[src/rtl/pwm_ramp_ctrl.sv]
// pwm_ramp_ctrl: ramps a registered PWM duty word toward a requested target.
// One step of up to step_i counts happens every period_i+1 enabled cycles.
// The duty saturates at the target and never wraps or underflows.
// A one-cycle done pulse is raised when the target is reached.
// An abort or reset discards the active ramp without a done pulse.
module pwm_ramp_ctrl #(
    parameter int WIDTH = 8,
    parameter int PER_W = 16
) (
    input  logic             clk,
    input  logic             rst_i,
    input  logic             ena,
    input  logic             req_valid_i,
    output logic             req_ready_o,
    input  logic [WIDTH-1:0] target_i,
    input  logic [WIDTH-1:0] step_i,
    input  logic [PER_W-1:0] period_i,
    input  logic             abort_i,
    output logic [WIDTH-1:0] duty_o,
    output logic             busy_o,
    output logic             done_o
);

    typedef enum logic [1:0] {
        ST_IDLE = 2'd0,
        ST_RAMP = 2'd1,
        ST_DONE = 2'd2
    } state_t;

    localparam logic [WIDTH-1:0] STEP_ONE = {{(WIDTH-1){1'b0}}, 1'b1};
    localparam logic [WIDTH-1:0] DUTY_ZERO = {WIDTH{1'b0}};
    localparam logic [PER_W-1:0] CNT_ZERO = {PER_W{1'b0}};
    localparam logic [PER_W-1:0] CNT_ONE = {{(PER_W-1){1'b0}}, 1'b1};

    state_t           state_q, state_d;
    logic [WIDTH-1:0] duty_q, duty_d;
    logic [WIDTH-1:0] target_q, target_d;
    logic [WIDTH-1:0] step_q, step_d;
    logic [PER_W-1:0] period_q, period_d;
    logic [PER_W-1:0] cnt_q, cnt_d;
    logic             busy_q, busy_d;
    logic             done_q, done_d;

    logic             accept_s;
    logic             step_hit_s;
    logic [WIDTH:0]   up_sum_s;
    logic [WIDTH-1:0] down_gap_s;
    logic [WIDTH-1:0] stepped_s;

    assign req_ready_o = (state_q == ST_IDLE) && ena;
    assign accept_s    = req_valid_i && req_ready_o;
    assign step_hit_s  = (cnt_q == period_q);

    assign duty_o = duty_q;
    assign busy_o = busy_q;
    assign done_o = done_q;

    // Candidate duty after one step, clamped to the target in either direction.
    always_comb begin
        up_sum_s   = {1'b0, duty_q} + {1'b0, step_q};
        down_gap_s = duty_q - target_q;
        stepped_s  = duty_q;
        if (duty_q < target_q) begin
            if (up_sum_s >= {1'b0, target_q}) begin
                stepped_s = target_q;
            end else begin
                stepped_s = up_sum_s[WIDTH-1:0];
            end
        end else begin
            if (step_q >= down_gap_s) begin
                stepped_s = target_q;
            end else begin
                stepped_s = duty_q - step_q;
            end
        end
    end

    // Next-state, datapath and output decode for the ramp sequencer.
    always_comb begin
        state_d  = state_q;
        duty_d   = duty_q;
        target_d = target_q;
        step_d   = step_q;
        period_d = period_q;
        cnt_d    = cnt_q;
        case (state_q)
            ST_IDLE: begin
                if (accept_s) begin
                    target_d = target_i;
                    step_d   = (step_i == DUTY_ZERO) ? STEP_ONE : step_i;
                    period_d = period_i;
                    cnt_d    = CNT_ZERO;
                    if (target_i == duty_q) begin
                        state_d = ST_DONE;
                    end else begin
                        state_d = ST_RAMP;
                    end
                end else begin
                    state_d = ST_IDLE;
                end
            end
            ST_RAMP: begin
                if (abort_i) begin
                    // Abort wins over a coincident step; duty keeps its value.
                    state_d = ST_IDLE;
                end else if (ena) begin
                    if (step_hit_s) begin
                        cnt_d  = CNT_ZERO;
                        duty_d = stepped_s;
                        if (stepped_s == target_q) begin
                            state_d = ST_DONE;
                        end else begin
                            state_d = ST_RAMP;
                        end
                    end else begin
                        cnt_d = cnt_q + CNT_ONE;
                    end
                end else begin
                    state_d = ST_RAMP;
                end
            end
            ST_DONE: begin
                state_d = ST_IDLE;
            end
            default: begin
                state_d = ST_IDLE;
            end
        endcase
        busy_d = (state_d != ST_IDLE);
        done_d = (state_d == ST_DONE);
    end

    // State and datapath registers with synchronous reset.
    always_ff @(posedge clk) begin
        if (rst_i) begin
            state_q  <= ST_IDLE;
            duty_q   <= DUTY_ZERO;
            target_q <= DUTY_ZERO;
            step_q   <= STEP_ONE;
            period_q <= CNT_ZERO;
            cnt_q    <= CNT_ZERO;
            busy_q   <= 1'b0;
            done_q   <= 1'b0;
        end else begin
            state_q  <= state_d;
            duty_q   <= duty_d;
            target_q <= target_d;
            step_q   <= step_d;
            period_q <= period_d;
            cnt_q    <= cnt_d;
            busy_q   <= busy_d;
            done_q   <= done_d;
        end
    end

endmodule

[config.mk]
export PLATFORM = asap7
export DESIGN_NAME = pwm_ramp_ctrl
export DESIGN_NICKNAME = d
export VERILOG_FILES = /design/src/rtl/pwm_ramp_ctrl.sv
export SDC_FILE = /design/constraint.sdc
export NUM_CORES = 1
export LEC_CHECK = 0
export BUFFER_PORTS_ARGS = -buffer_cell BUFx4_ASAP7_75t_R
export CORE_ASPECT_RATIO = 0.8
export CORE_MARGIN = 2
export CORE_UTILIZATION = 47
export CORNER = TC
export DETAILED_ROUTE_END_ITERATION = 16
export PLACE_DENSITY_LB_ADDON = 0.05
export SLEW_MARGIN = 5
export SYNTH_ARGS = -nofsm -noshare
export SYNTH_HDL_FRONTEND = slang
export SYNTH_SLANG_ARGS = --single-unit
[constraint.sdc]
# times in ps, capacitances in fF
create_clock -name clk -period 645 [get_ports clk]
set_input_delay 129 -clock clk [delete_from_list [all_inputs] [get_ports clk]]
set_output_delay 129 -clock clk [all_outputs]
set_load 5 [all_outputs]
# Word-level counts from Yosys, hierarchy flattened
# Index checks and enable logic that the tools add are counted.
# word_totals
register_bits	60
output_inout_bits	11
wordCells	49
# op_classes
add_sub_neg	4
n_lt_le_gt_ge	3
eq_ne	8
mux	16
n_bitwise	1
reduce_logical	9
# ops
operator	n
two-way mux 16 bit	4
two-way mux 8 bit	4
one-hot mux 16 bit (2 select lines)	1
adder 16 x 1 -> 16 bit, second input constant	1
equality test 16 bit	1
equality test 8 bit	2
subtractor 8 bit	2
two-way mux 2 bit	6
adder 8 x 8 -> 9 bit	1
>= comparator 9 x 8 -> 1 bit	1
>= comparator 8 bit	1
zero test 8 bit	1
< comparator 8 bit	1
AND reduction 4 bit	2
inequality test 2 bit, second input constant	3
one-hot mux 2 bit (2 select lines)	1
nonzero test 2 bit	2
equality test 2 x 1 -> 1 bit, second input constant	1
equality test 2 bit, second input constant	1
logical AND 1 bit	2
zero test 2 bit	1
AND reduction 2 bit	1
inverter 1 bit	1

# Logic depth before layout (Yosys ltp)
# Gate-level depths: netlist of run 1.
# depth
ltp_word	11
mapped_depth	17
mapped_depth_nobuf	17

# Least setup slack after synthesis of run 1
# OpenSTA, ideal clock, no wires.
# synth_path
kind	input to register
startpoint	in ena
endpoint	reg cnt_q[15]
setup_ps	17.4
arrival_time_ps	554.6
required_time_ps	627.6
setup_slack_ps	73.1
path_stages	13
n_path_buf	1
cell_sequence	AND3x1 BUFx3 NAND2x2 AO21x1 OR3x1 OR3x1 OR3x1 OR3x1 OR3x1 OR3x1 OR3x1 XOR2x2 AND2x2
# synth_via
elab_chain_cells	4
elab_cells_between_ends	5
cone_classes	2 x eq/ne; 3 x reduce/logical
# synth_rtl
item	line	text
start, declared	12	input logic ena,
logical AND 1 bit	50	assign req_ready_o = (state_q == ST_IDLE) && ena;
logical AND 1 bit	51	assign accept_s = req_valid_i && req_ready_o;
inequality test 2 bit (no line)	--	
AND reduction 4 bit (no line) (*)	--	
end signal, assigned	150	cnt_q <= cnt_d;
end, declared	40	logic [PER_W-1:0] cnt_q, cnt_d;
# Mark *: on every way between the ends. The rest lies on a longest branch, timed or not.
# A chain may end at the register's enable or synchronous reset.

# Worst setup path after layout of run 1
# layout_path
startpoint	reg duty_q[0] (netlist: duty_o[0])
endpoint	reg busy_q (netlist: busy_o)
# layout_via
elab_chain_cells	11
elab_cells_between_ends	19
cone_classes	3 x add/sub; 3 x order compare; 2 x eq/ne; 10 x mux; 1 x reduce/logical
# layout_rtl
item	line	text
start, declared	36	logic [WIDTH-1:0] duty_q, duty_d;
start signal, assigned	146	duty_q <= duty_d;
adder 8 x 8 -> 9 bit or subtractor 8 bit (tied branches)	60, 61	
>= comparator 9 x 8 -> 1 bit or >= comparator 8 bit (tied branches)	64, 70	
two-way mux 8 bit, on equally long branches	64, 70	
two-way mux 8 bit	63	if (duty_q < target_q) begin
equality test 8 bit	110	if (stepped_s == target_q) begin
two-way mux 2 bit	110	
two-way mux 2 bit	107	if (step_hit_s) begin
two-way mux 2 bit	106	end else if (ena) begin
two-way mux 2 bit	103	if (abort_i) begin
one-hot mux 2 bit (2 select lines) (*)	86	case (state_q)
nonzero test 2 bit (*)	129	busy_d = (state_d != ST_IDLE);
end signal, assigned	151	busy_q <= busy_d;
end, declared	41	logic busy_q, busy_d;
# Marked as above.

==> results.py, run 1 <==
metrics = {
    "logic_synthesis": {
        "synth_top_area_share_pct": 27.65,
        "syn_nets": 524,
        "synth.most_common_cell": "DFFHQNx1",
        "yosys_warnings": 1,
        "synth-seq-cells": 59,
        "synth-async-reset-ratio_pct": 0,
        "ys.flop_type": "DFFHQNx1",
        "syn_inst": 480,
        "yosysSeqAreaShare_pct": 27.65,
        "synth_cell_types": 38,
        "mappedNetlistArea_sq_um": 62.21,
        "synth_area_per_cell_sq_um": 0.1296,
        "synth_commonest_cells": "DFFHQNx1, NAND2x1, OA211x2, XNOR2x2, INVx1",
        "synth_area_leaders": "DFFHQNx1, XNOR2x2, OA211x2, NAND2x1, XOR2x2",
        "synth_top_area_cell": "DFFHQNx1",
    },
    "cts": {
        "clock-sinks": 59,
        "ctsHoldBuffers": 0,
        "cts_buffers": 9,
        "clk_pin_slew_worst_paths_ps": 22,
        "cts_tree": "built",
        "cts_root_buf": "BUFx4",
        "post-cts-setup-buffer-count": 0,
        "cts_max_path_buffers": 2,
        "clk_latency_ps": 62,
        "cts_resized": 0,
        "htree_levels": 3,
    },
    "global_routing": {
        "grt_pass1_vias": 3929,
        "overflow": 0,
        "grt_usage_pct": 6.941,
        "grt_pass1_wl_mm": 2.151,
        "grt_max_degree": 54,
    },
    "worst_setup_path": {
        "critPathLaunchType": "register",
        "path_cells": "OR2x2 -> FAx1 -> INVx1 -> AO22x1 -> MAJx2 -> MAJx2 -> MAJx2 -> AO221x1 -> AND2x2 -> OA21x2 -> AO21x1 -> AOI211x1 -> AND4x1 -> OR3x1",
        "crit_path_max_fanout": 10,
        "crit_type": "register to register",
        "cp_slowest_cell": "DFFHQNx1",
        "cpLargestDelayFamily": "adder cells",
        "cp_data_arrival_time_ps": 631,
        "worstPathRequired_ps": 694,
        "cp_common_cell": "MAJx2",
        "r2r_cells": 14,
        "cp_num_buf_inv": 1,
        "cp.depth": 14,
        "endpoint_kind": "register",
        "slowest_delay_ps": 88,
    },
    "job": {
        "maxCapViolCount": 0,
    },
    "power": {
        "p_per_area_mw_per_mm2": 4799,
        "irDropWorstVdd_uv": 1205,
        "leakagePower_nw": 63.10,
    },
    "place": {
        "dp_slack_ps": 45.77,
        "gp_congestion": 0.5862,
        "port_buffers": 47,
        "dpl.cell_count": 575,
        "dp_hpwl_mm": 1.069,
    },
    "min_path": {
        "min_path_cells": 2,
        "hp-class": "register to register",
    },
    "timing": {
        "period_minus_slack_ps": 581.6,
        "hold_slack_ps": 71.95,
        "worstMarginPinSlew_ps": 161.6,
        "relSlewSlack_pct": 49.49,
        "fin_crit_sh_pct": 90.18,
        "hold_viol": 0,
        "clock_skew_ps": 3.986,
        "setup_tns_ps": 0,
        "drv_slew": 0,
        "fin_ws_ps": 63.37,
        "fmax_mhz": 1719,
        "rsz0062_at_grt": "no",
        "setup_viol": 0,
    },
    "floorplan": {
        "coreArea_sq_um": 127.9,
        "row_count": 37,
        "io_pins": 48,
        "die-area_sq_um": 241.0,
        "die_w_um": 16.86,
        "die_h_um": 14.29,
        "initial_core_util_pct": 48.66,
    },
    "routing": {
        "wl_m2_um": 630,
        "via_per_inst": 7.675,
        "routedWlPerCell_um": 2.328,
        "routed-via-count": 4536,
        "drtAntennaViolNets": 0,
        "drc": 0,
        "dr.first_iter.drc_count": 145,
        "finalWirelength_mm": 1.376,
        "dr.pass1.iters": 4,
        "m3_length_um": 551,
        "dr_wl_m4_um": 169,
    },
    "finish": {
        "num-nets-final": 556,
        "antenna_cells": 0,
        "area_delta_synth_final_pct": 12.21,
        "instances_no_fill": 591,
        "drive_gt1_share_pct": 46.42,
    },
    "status": {
        "status": "finished, final reports clean",
    },
}
==> cell usage in the layout (no fill, tap or decap), types with 3 or more instances in the layout <==
cell type / n
AND2x2: 20
AND3x1: 20
AND4x1: 7
AO21x1: 26
AO22x1: 8
AO32x1: 7
AOI211x1: 3
AOI21x1: 6
AOI221x1: 3
BUFx3: 3
BUFx4: 56
DFFHQNx1: 59
FAx1: 7
INVx1: 41
MAJx2: 13
NAND2x1: 49
NOR2x1: 8
OA211x2: 49
OA21x2: 8
OA222x2: 3
OA22x2: 4
OAI22x1: 4
OR2x2: 14
OR3x1: 13
OR4x1: 7
XNOR2x2: 42
XOR2x2: 16
==> metal layers <==
metal | vias to the layer above | part of all wire, % | track usage [%]
M1 | 1746 | - | -
M3 | 300 | 40 | 10.93
M2 | 2460 | 46 | 19.23
M6 | 0 | 0 | 0
M5 | 2 | 1.7 | 1.310
M7 | - | 0 | 0
M4 | 28 | 12 | 2.641
==> area by class of cell <==
class                           instances  area [sq um]
Clock buffer                           16         2.508
Fill cell                             681         58.04
Inverter                               41         1.793
Multi-Input combinational cell        351         41.09
Sequential cell                        59         17.20
Tap cell                               74         2.158
Timing Repair Buffer                   50         5.059
==> logic make-up after synthesis <==
kind of cell,Yosys count,synth area share [%]
xor gates and xnor gates,58,14.95
adders and majority gates,20,5.039
and+or+nand+nor,143,20.79
buffers and inverters,70,6.304
DFF,59,27.65
AOI/OAI and AO/OA,130,25.26
==> sequential cells by signal, indices dropped and copies added, names as in the netlist <==
name,flops
cnt_q,16
period_q,16
duty_o,8
step_q,8
target_q,8
state_q,2
busy_o,1
==> worst paths after layout <==
kind / start / endpoint / slack (ps)
max reg2reg: duty_o[0] / busy_o / 63
min: cnt_q[10] / cnt_q[10] / 72
max: duty_o[0] / busy_o / 63
min reg2reg: cnt_q[10] / cnt_q[10] / 72
==> per-stage QoR <==
| step | cell area [sq um] | power (mW) | utilization (%) |
|---|---|---|---|
| 6_report | 69.81 | 0.3350 | 54.60 |
| 4_1_cts | 69.81 | 0.3356 | 54.60 |
| 3_3_place_gp | 67.30 | 0.2213 | 52.64 |
| 3_5_place_dp | 67.30 | 0.2213 | 52.64 |
| 2_1_floorplan | 62.21 | 0.2056 | - |
| 5_1_grt | 69.81 | 0.3442 | 54.60 |
==> worst min-delay path, delay by kind of cell, from the launching register on <==
family,cells,cell delay (ps)
flops,1,60
simple gates,2,27
==> power by group <==
group / switching (mW) / total (mW) / leakage (nW) / internal [mW]
registers: 0.00737 / 0.121 / 13.1 / 0.114
logic: 0.0445 / 0.0965 / 46.5 / 0.0519
clock network: 0.0416 / 0.117 / 3.46 / 0.0757
total: 0.0935 / 0.335 / 63.1 / 0.241
Power figures use the tool's default switching activity.
==> run 2: changes to the inputs <==
==> constraint.sdc (replaced) <==
# times in ps, capacitances in fF
create_clock -name clk -period 720 [get_ports clk]
set_input_delay 144 -clock clk [delete_from_list [all_inputs] [get_ports clk]]
set_output_delay 144 -clock clk [all_outputs]
set_load 5 [all_outputs]
==> results.py, run 2 (synthesis gave the netlist of run 1 again) <==
metrics = {
    "worst_setup_path": {
        "cp.depth": 14,
        "cp_num_buf_inv": 1,
        "cp_slowest_cell": "DFFHQNx1",
        "r2r-start": "duty_o[0]",
        "worstPathRequired_ps": 770,
        "cpLargestDelayFamily": "adder cells",
        "cp_common_cell": "MAJx2",
        "path_cells": "OR2x2 -> FAx1 -> INVx1 -> AO22x1 -> MAJx2 -> MAJx2 -> MAJx2 -> AO221x1 -> AND2x2 -> OA21x2 -> AO21x1 -> AOI211x1 -> AND4x1 -> OR3x1",
        "crit_type": "register to register",
        "r2r_cells": 14,
        "crit_path_max_fanout": 10,
        "rr_endpoint": "busy_o",
        "endpoint_kind": "register",
        "crit_start": "duty_o[0]",
        "slowest_delay_ps": 87,
        "ff2ff_setup_slack_ps": 150,
        "critPathLaunchType": "register",
        "cp_data_arrival_time_ps": 620,
        "cp-endpoint": "busy_o",
    },
    "cts": {
        "cts_max_path_buffers": 2,
        "cts_root_buf": "BUFx4",
        "clk_latency_ps": 61,
        "clk_pin_slew_worst_paths_ps": 21,
        "cts_buffers": 9,
        "ctsHoldBuffers": 0,
        "clock-sinks": 59,
        "cts_resized": 0,
        "htree_levels": 3,
        "cts_tree": "built",
        "post-cts-setup-buffer-count": 0,
    },
    "finish": {
        "num-nets-final": 556,
        "multi_input_area_sq_um": 41.09,
        "layout_common_cells": "DFFHQNx1, BUFx4, OA211x2, NAND2x1, XNOR2x2",
        "final_area_sq_um": 69.81,
        "fillers": 691,
        "mostFrequentLayoutCell": "DFFHQNx1",
        "reg_top3": "cnt_q: 16 flops, period_q: 16 flops",
        "area_delta_synth_final_pct": 12.21,
        "antenna_cells": 0,
        "post-route-util_pct": 54.60,
        "regArea_sq_um": 17.20,
        "drive_gt1_share_pct": 46.42,
    },
    "routing": {
        "finalWirelength_mm": 1.373,
        "dr.pass1.iters": 3,
        "via_per_inst": 7.589,
        "routed-via-count": 4485,
        "drtAntennaViolNets": 0,
        "drc": 0,
        "dr.first_iter.drc_count": 141,
        "routedWlPerCell_um": 2.323,
    },
    "global_routing": {
        "overflow": 0,
        "grt_pass1_wl_mm": 2.115,
        "grt_pass1_vias": 3861,
        "gr-usage-m2_pct": 18.46,
        "m4_usage_pct": 2.478,
        "grt_max_degree": 54,
        "grt_busiest_layer": "M2",
        "use_m3_pct": 11.14,
        "grt_usage_pct": 6.813,
    },
    "power": {
        "p_per_area_mw_per_mm2": 4297,
        "leakagePower_nw": 63.10,
        "irDropWorstVdd_uv": 1258,
    },
    "timing": {
        "fin_crit_sh_pct": 79.21,
        "drv_slew": 0,
        "fin_ws_ps": 149.7,
        "worstMarginPinSlew_ps": 152.2,
        "rsz0062_at_grt": "no",
        "hold_slack_ps": 71.81,
        "clock_skew_ps": 3.337,
        "setup_tns_ps": 0,
        "relSlewSlack_pct": 52.43,
        "hold_viol": 0,
        "setup_viol": 0,
        "period_minus_slack_ps": 570.3,
        "fmax_mhz": 1753,
    },
    "status": {
        "status": "finished, final reports clean",
    },
    "place": {
        "gp_congestion": 0.5904,
        "dp_hpwl_mm": 1.076,
        "port_buffers": 47,
        "dp_slack_ps": 104.8,
        "place_area_sq_um": 67.30,
    },
    "floorplan": {
        "initial_core_util_pct": 48.66,
        "row_count": 37,
        "coreArea_sq_um": 127.9,
        "die_h_um": 14.29,
        "io_pins": 48,
        "die_w_um": 16.86,
        "die-area_sq_um": 241.0,
    },
    "job": {
        "maxCapViolCount": 0,
    },
    "min_path": {
        "hp-class": "register to register",
        "min_path_cells": 2,
    },
}
run 2: cell counts in the layout (fill, tap and decap cells not counted):
Identical to the previous run, type by type.
run 2: power breakdown:
part	total (mW)	switching (mW)	internal, mW	leakage [nW]
Combinational	0.0861	0.0395	0.0465	46.5
Clock	0.105	0.0374	0.0679	3.46
Sequential	0.109	0.00662	0.102	13.1
run 2: area by class of cell:
type | instances | share of cell area, %
clock buffer | 16 | 3.592
inverter | 41 | 2.569
multi-input combinational | 351 | 58.86
sequential | 59 | 24.64
tap | 74 | 3.091
timing repair buffer | 50 | 7.247
run 2: worst min-delay path: stages (launching register included):
cell and delay (ps):
DFFHQNx1 60, NAND2x1 11, AND3x1 15
run 2: worst min path at each step:
stage	start	to	slack, ps
after floorplan	cnt_q[4]	cnt_q[4]	70
after global placement	cnt_q[10]	cnt_q[10]	72
after detailed placement	cnt_q[10]	cnt_q[10]	72
after CTS	cnt_q[8]	cnt_q[8]	72
after global routing	cnt_q[8]	cnt_q[8]	75
final	cnt_q[6]	cnt_q[6]	72
run 2: stage by stage:
step,total power [mW],instances
3_5_place_dp,0.1980,575
3_3_place_gp,0.1980,575
5_1_grt,0.3076,591
6_report,0.2999,591
2_1_floorplan,0.1842,480
4_1_cts,0.3006,591
run 2: routing by layer:
metal | wire length (um) | part of all wire, % | up-vias
M7 | 0 | 0 | -
M6 | 0 | 0 | 0
M5 | 26 | 1.9 | 0
M4 | 147 | 11 | 28
M3 | 557 | 41 | 262
M2 | 643 | 47 | 2449
M1 | - | - | 1746
==> run 3: changes to the inputs <==
--- a/config.mk
+++ b/config.mk
@@ -5,6 +5,7 @@
 export SDC_FILE = /design/constraint.sdc
 export NUM_CORES = 1
 export LEC_CHECK = 0
+export ABC_AREA = 1
 export BUFFER_PORTS_ARGS = -buffer_cell BUFx4_ASAP7_75t_R
 export CORE_ASPECT_RATIO = 0.8
 export CORE_MARGIN = 2
==> constraint.sdc (replaced) <==
# times in ps, capacitances in fF
create_clock -name clk -period 590 [get_ports clk]
set_input_delay 118 -clock clk [delete_from_list [all_inputs] [get_ports clk]]
set_output_delay 118 -clock clk [all_outputs]
set_load 5 [all_outputs]
==> results.py, run 3 <==
metrics = {
    "status": {
        "status": "finished, final reports clean",
    },
    "logic_synthesis": {
        "syn_inst": 709,
        "yosys_warnings": 1,
        "syn_nets": 753,
        "yosysSeqAreaShare_pct": 21.12,
        "synth_commonest_cells": "NAND2x1, INVx1, AOI21x1, NOR2x1, DFFHQNx1",
        "synth-seq-cells": 59,
        "synth_area_leaders": "DFFHQNx1, NAND2x1, AOI21x1, NOR2x1, XOR2x2",
        "synth_top_area_cell": "DFFHQNx1",
        "synth_cell_types": 40,
        "synth_top_area_share_pct": 21.12,
        "ys.flop_type": "DFFHQNx1",
        "synth-async-reset-ratio_pct": 0,
        "mappedNetlistArea_sq_um": 81.46,
        "synth_area_per_cell_sq_um": 0.1149,
        "synth.most_common_cell": "NAND2x1",
    },
    "timing": {
        "hold_viol": 0,
        "drv_slew": 0,
        "fin_crit_sh_pct": 96.47,
        "fmax_mhz": 1757,
        "setup_viol": 0,
        "clock_skew_ps": 4.399,
        "period_minus_slack_ps": 569.2,
        "rsz0062_at_grt": "no",
        "relSlewSlack_pct": 54.54,
        "worstMarginPinSlew_ps": 145.5,
        "setup_tns_ps": 0,
    },
    "cts": {
        "ctsHoldBuffers": 0,
        "clk_latency_ps": 63,
        "cts_buffers": 9,
        "cts_tree": "built",
        "clock-sinks": 59,
        "htree_levels": 3,
        "cts_max_path_buffers": 2,
        "cts_root_buf": "BUFx4",
        "clk_pin_slew_worst_paths_ps": 23,
    },
    "floorplan": {
        "row_count": 43,
        "die_h_um": 15.77,
        "die-area_sq_um": 295.3,
        "initial_core_util_pct": 47.94,
        "die_w_um": 18.72,
        "coreArea_sq_um": 169.9,
        "io_pins": 48,
    },
    "finish": {
        "antenna_cells": 0,
        "instances_no_fill": 848,
        "post-route-util_pct": 52.68,
        "layout_common_cells": "NAND2x1, INVx1, AOI21x1",
        "mostFrequentLayoutCell": "NAND2x1",
        "num-nets-final": 801,
        "drive_gt1_share_pct": 31.50,
        "reg_top3": "cnt_q: 16 flops, period_q: 16 flops",
        "final_area_sq_um": 89.51,
        "area_delta_synth_final_pct": 9.881,
    },
    "routing": {
        "m3_length_um": 781,
        "drtAntennaViolNets": 0,
        "wl_m2_um": 773,
        "finalWirelength_mm": 1.747,
        "dr_wl_m4_um": 145,
        "via_per_inst": 6.909,
        "drc": 0,
        "routedWlPerCell_um": 2.060,
        "dr.pass1.iters": 3,
        "dr.first_iter.drc_count": 86,
        "routed-via-count": 5859,
    },
    "worst_setup_path": {
        "endpoint_kind": "register",
        "cp_data_arrival_time_ps": 628,
        "worstPathRequired_ps": 649,
        "crit_path_max_fanout": 15,
        "crit_type": "register to register",
        "critPathLaunchType": "register",
    },
    "global_routing": {
        "grt_pass1_vias": 5371,
        "overflow": 0,
        "grt_pass1_wl_mm": 2.771,
        "grt_max_degree": 51,
        "grt_usage_pct": 7.327,
    },
    "power": {
        "p_int_mw": 0.2493,
        "leakagePower_nw": 80.07,
        "power_mw": 0.4052,
        "switchingPower_mw": 0.1558,
        "pwr-share-seq_pct": 32.4,
        "irDropWorstVdd_uv": 2053,
        "p_sw_share_pct": 38.45,
        "p_per_area_mw_per_mm2": 4527,
        "pwr-share-clk_pct": 26.6,
        "pwr-share-comb_pct": 41.0,
    },
    "place": {
        "place_area_sq_um": 87.23,
        "dp_hpwl_mm": 1.423,
        "port_buffers": 47,
        "gp_congestion": 0.5990,
        "dpl.cell_count": 829,
    },
    "min_path": {
        "hp-class": "register to register",
    },
    "job": {
        "maxCapViolCount": 0,
    },
}
run 3: cell count changes in the layout (fill, tap and decap cells not counted), sizes merged, moves of 26 or more:
cell / delta
NAND2: +79
OA21: +30
OAI21: +34
OA211: -26
NOR2: +66
XNOR2: -29
INV: +71
AOI21: +72
run 3: logic make-up after synthesis:
group	share of synthesized area (%)
adders and majority gates	2.076
xor gates and xnor gates	9.325
buffers and inverters	10.51
and+or+nand+nor	29.53
AOI/OAI and AO/OA	27.44
DFF	21.12
run 3: final timing paths:
check | start | endpoint | slack (ps) | cells past startpoint
worst max-delay path | duty_o[0] | busy_o | 21 | 23
worst min-delay path | cnt_q[10] | cnt_q[10] | 65 | 2
worst max register to register | duty_o[0] | busy_o | 21 | 23
worst min register to register | cnt_q[10] | cnt_q[10] | 65 | 2
run 3: worst max-delay path, cell delays in order, from the launching register on:
cell      delay (ps)
DFFHQNx1          59
BUFx3             34
NAND2x1           23
INVx1             15
FAx1              62
OA21x2            34
AOI21x1           13
MAJx2             27
AOI21x1           13
INVx1             16
NAND2x1           14
OAI21x1           15
AOI21x1           12
BUFx3             37
NAND2x1           23
AOI21x1           18
XOR2x2            36
NOR2x1            15
NAND2x1           17
NOR2x1            19
NAND2x1           17
INVx2             13
NOR2x2            13
AOI21x1           11
run 3: what timing repair did:
| item | 4_1_cts | 5_1_grt |
|---|---|---|
| resized for setup | 0 | 0 |
| hold endpoints to repair | 0 | 0 |
| setup buffers | 0 | 3 |
| setup endpoints to repair | 0 | 3 |
run 3: routing by layer:
metal | part of all wire [%] | global-route usage, %
M4 | 8.3 | 2.430
M6 | 0 | 0
M5 | 2.6 | 1.390
M7 | 0 | 0
M3 | 45 | 13.39
M2 | 44 | 18.49
run 3: through the flow:
stage	hold slack, ps	setup slack [ps]
4_1_cts	64.73	21.20
6_report	64.74	20.80
3_3_place_gp	64.17	21.82
2_1_floorplan	62.37	34.34
5_1_grt	68.48	1.944
3_5_place_dp	64.43	17.48
run 3: final cells by class:
type,instances,area (sq um)
inverter,108,5.074
clock inverter,4,0.3353
timing repair buffer,71,7.013
sequential,59,17.20
clock buffer,12,1.677
multi-input combinational,508,55.70
fill,943,80.39
tap,86,2.508
run 3: power groups by stage:
stage	registers, mW	clock network [mW]	logic (mW)
floorplan	0.133	0	0.148
global placement	0.136	0	0.164
detailed placement	0.136	0	0.165
CTS	0.131	0.109	0.166
global route	0.132	0.113	0.174
finish	0.131	0.108	0.166
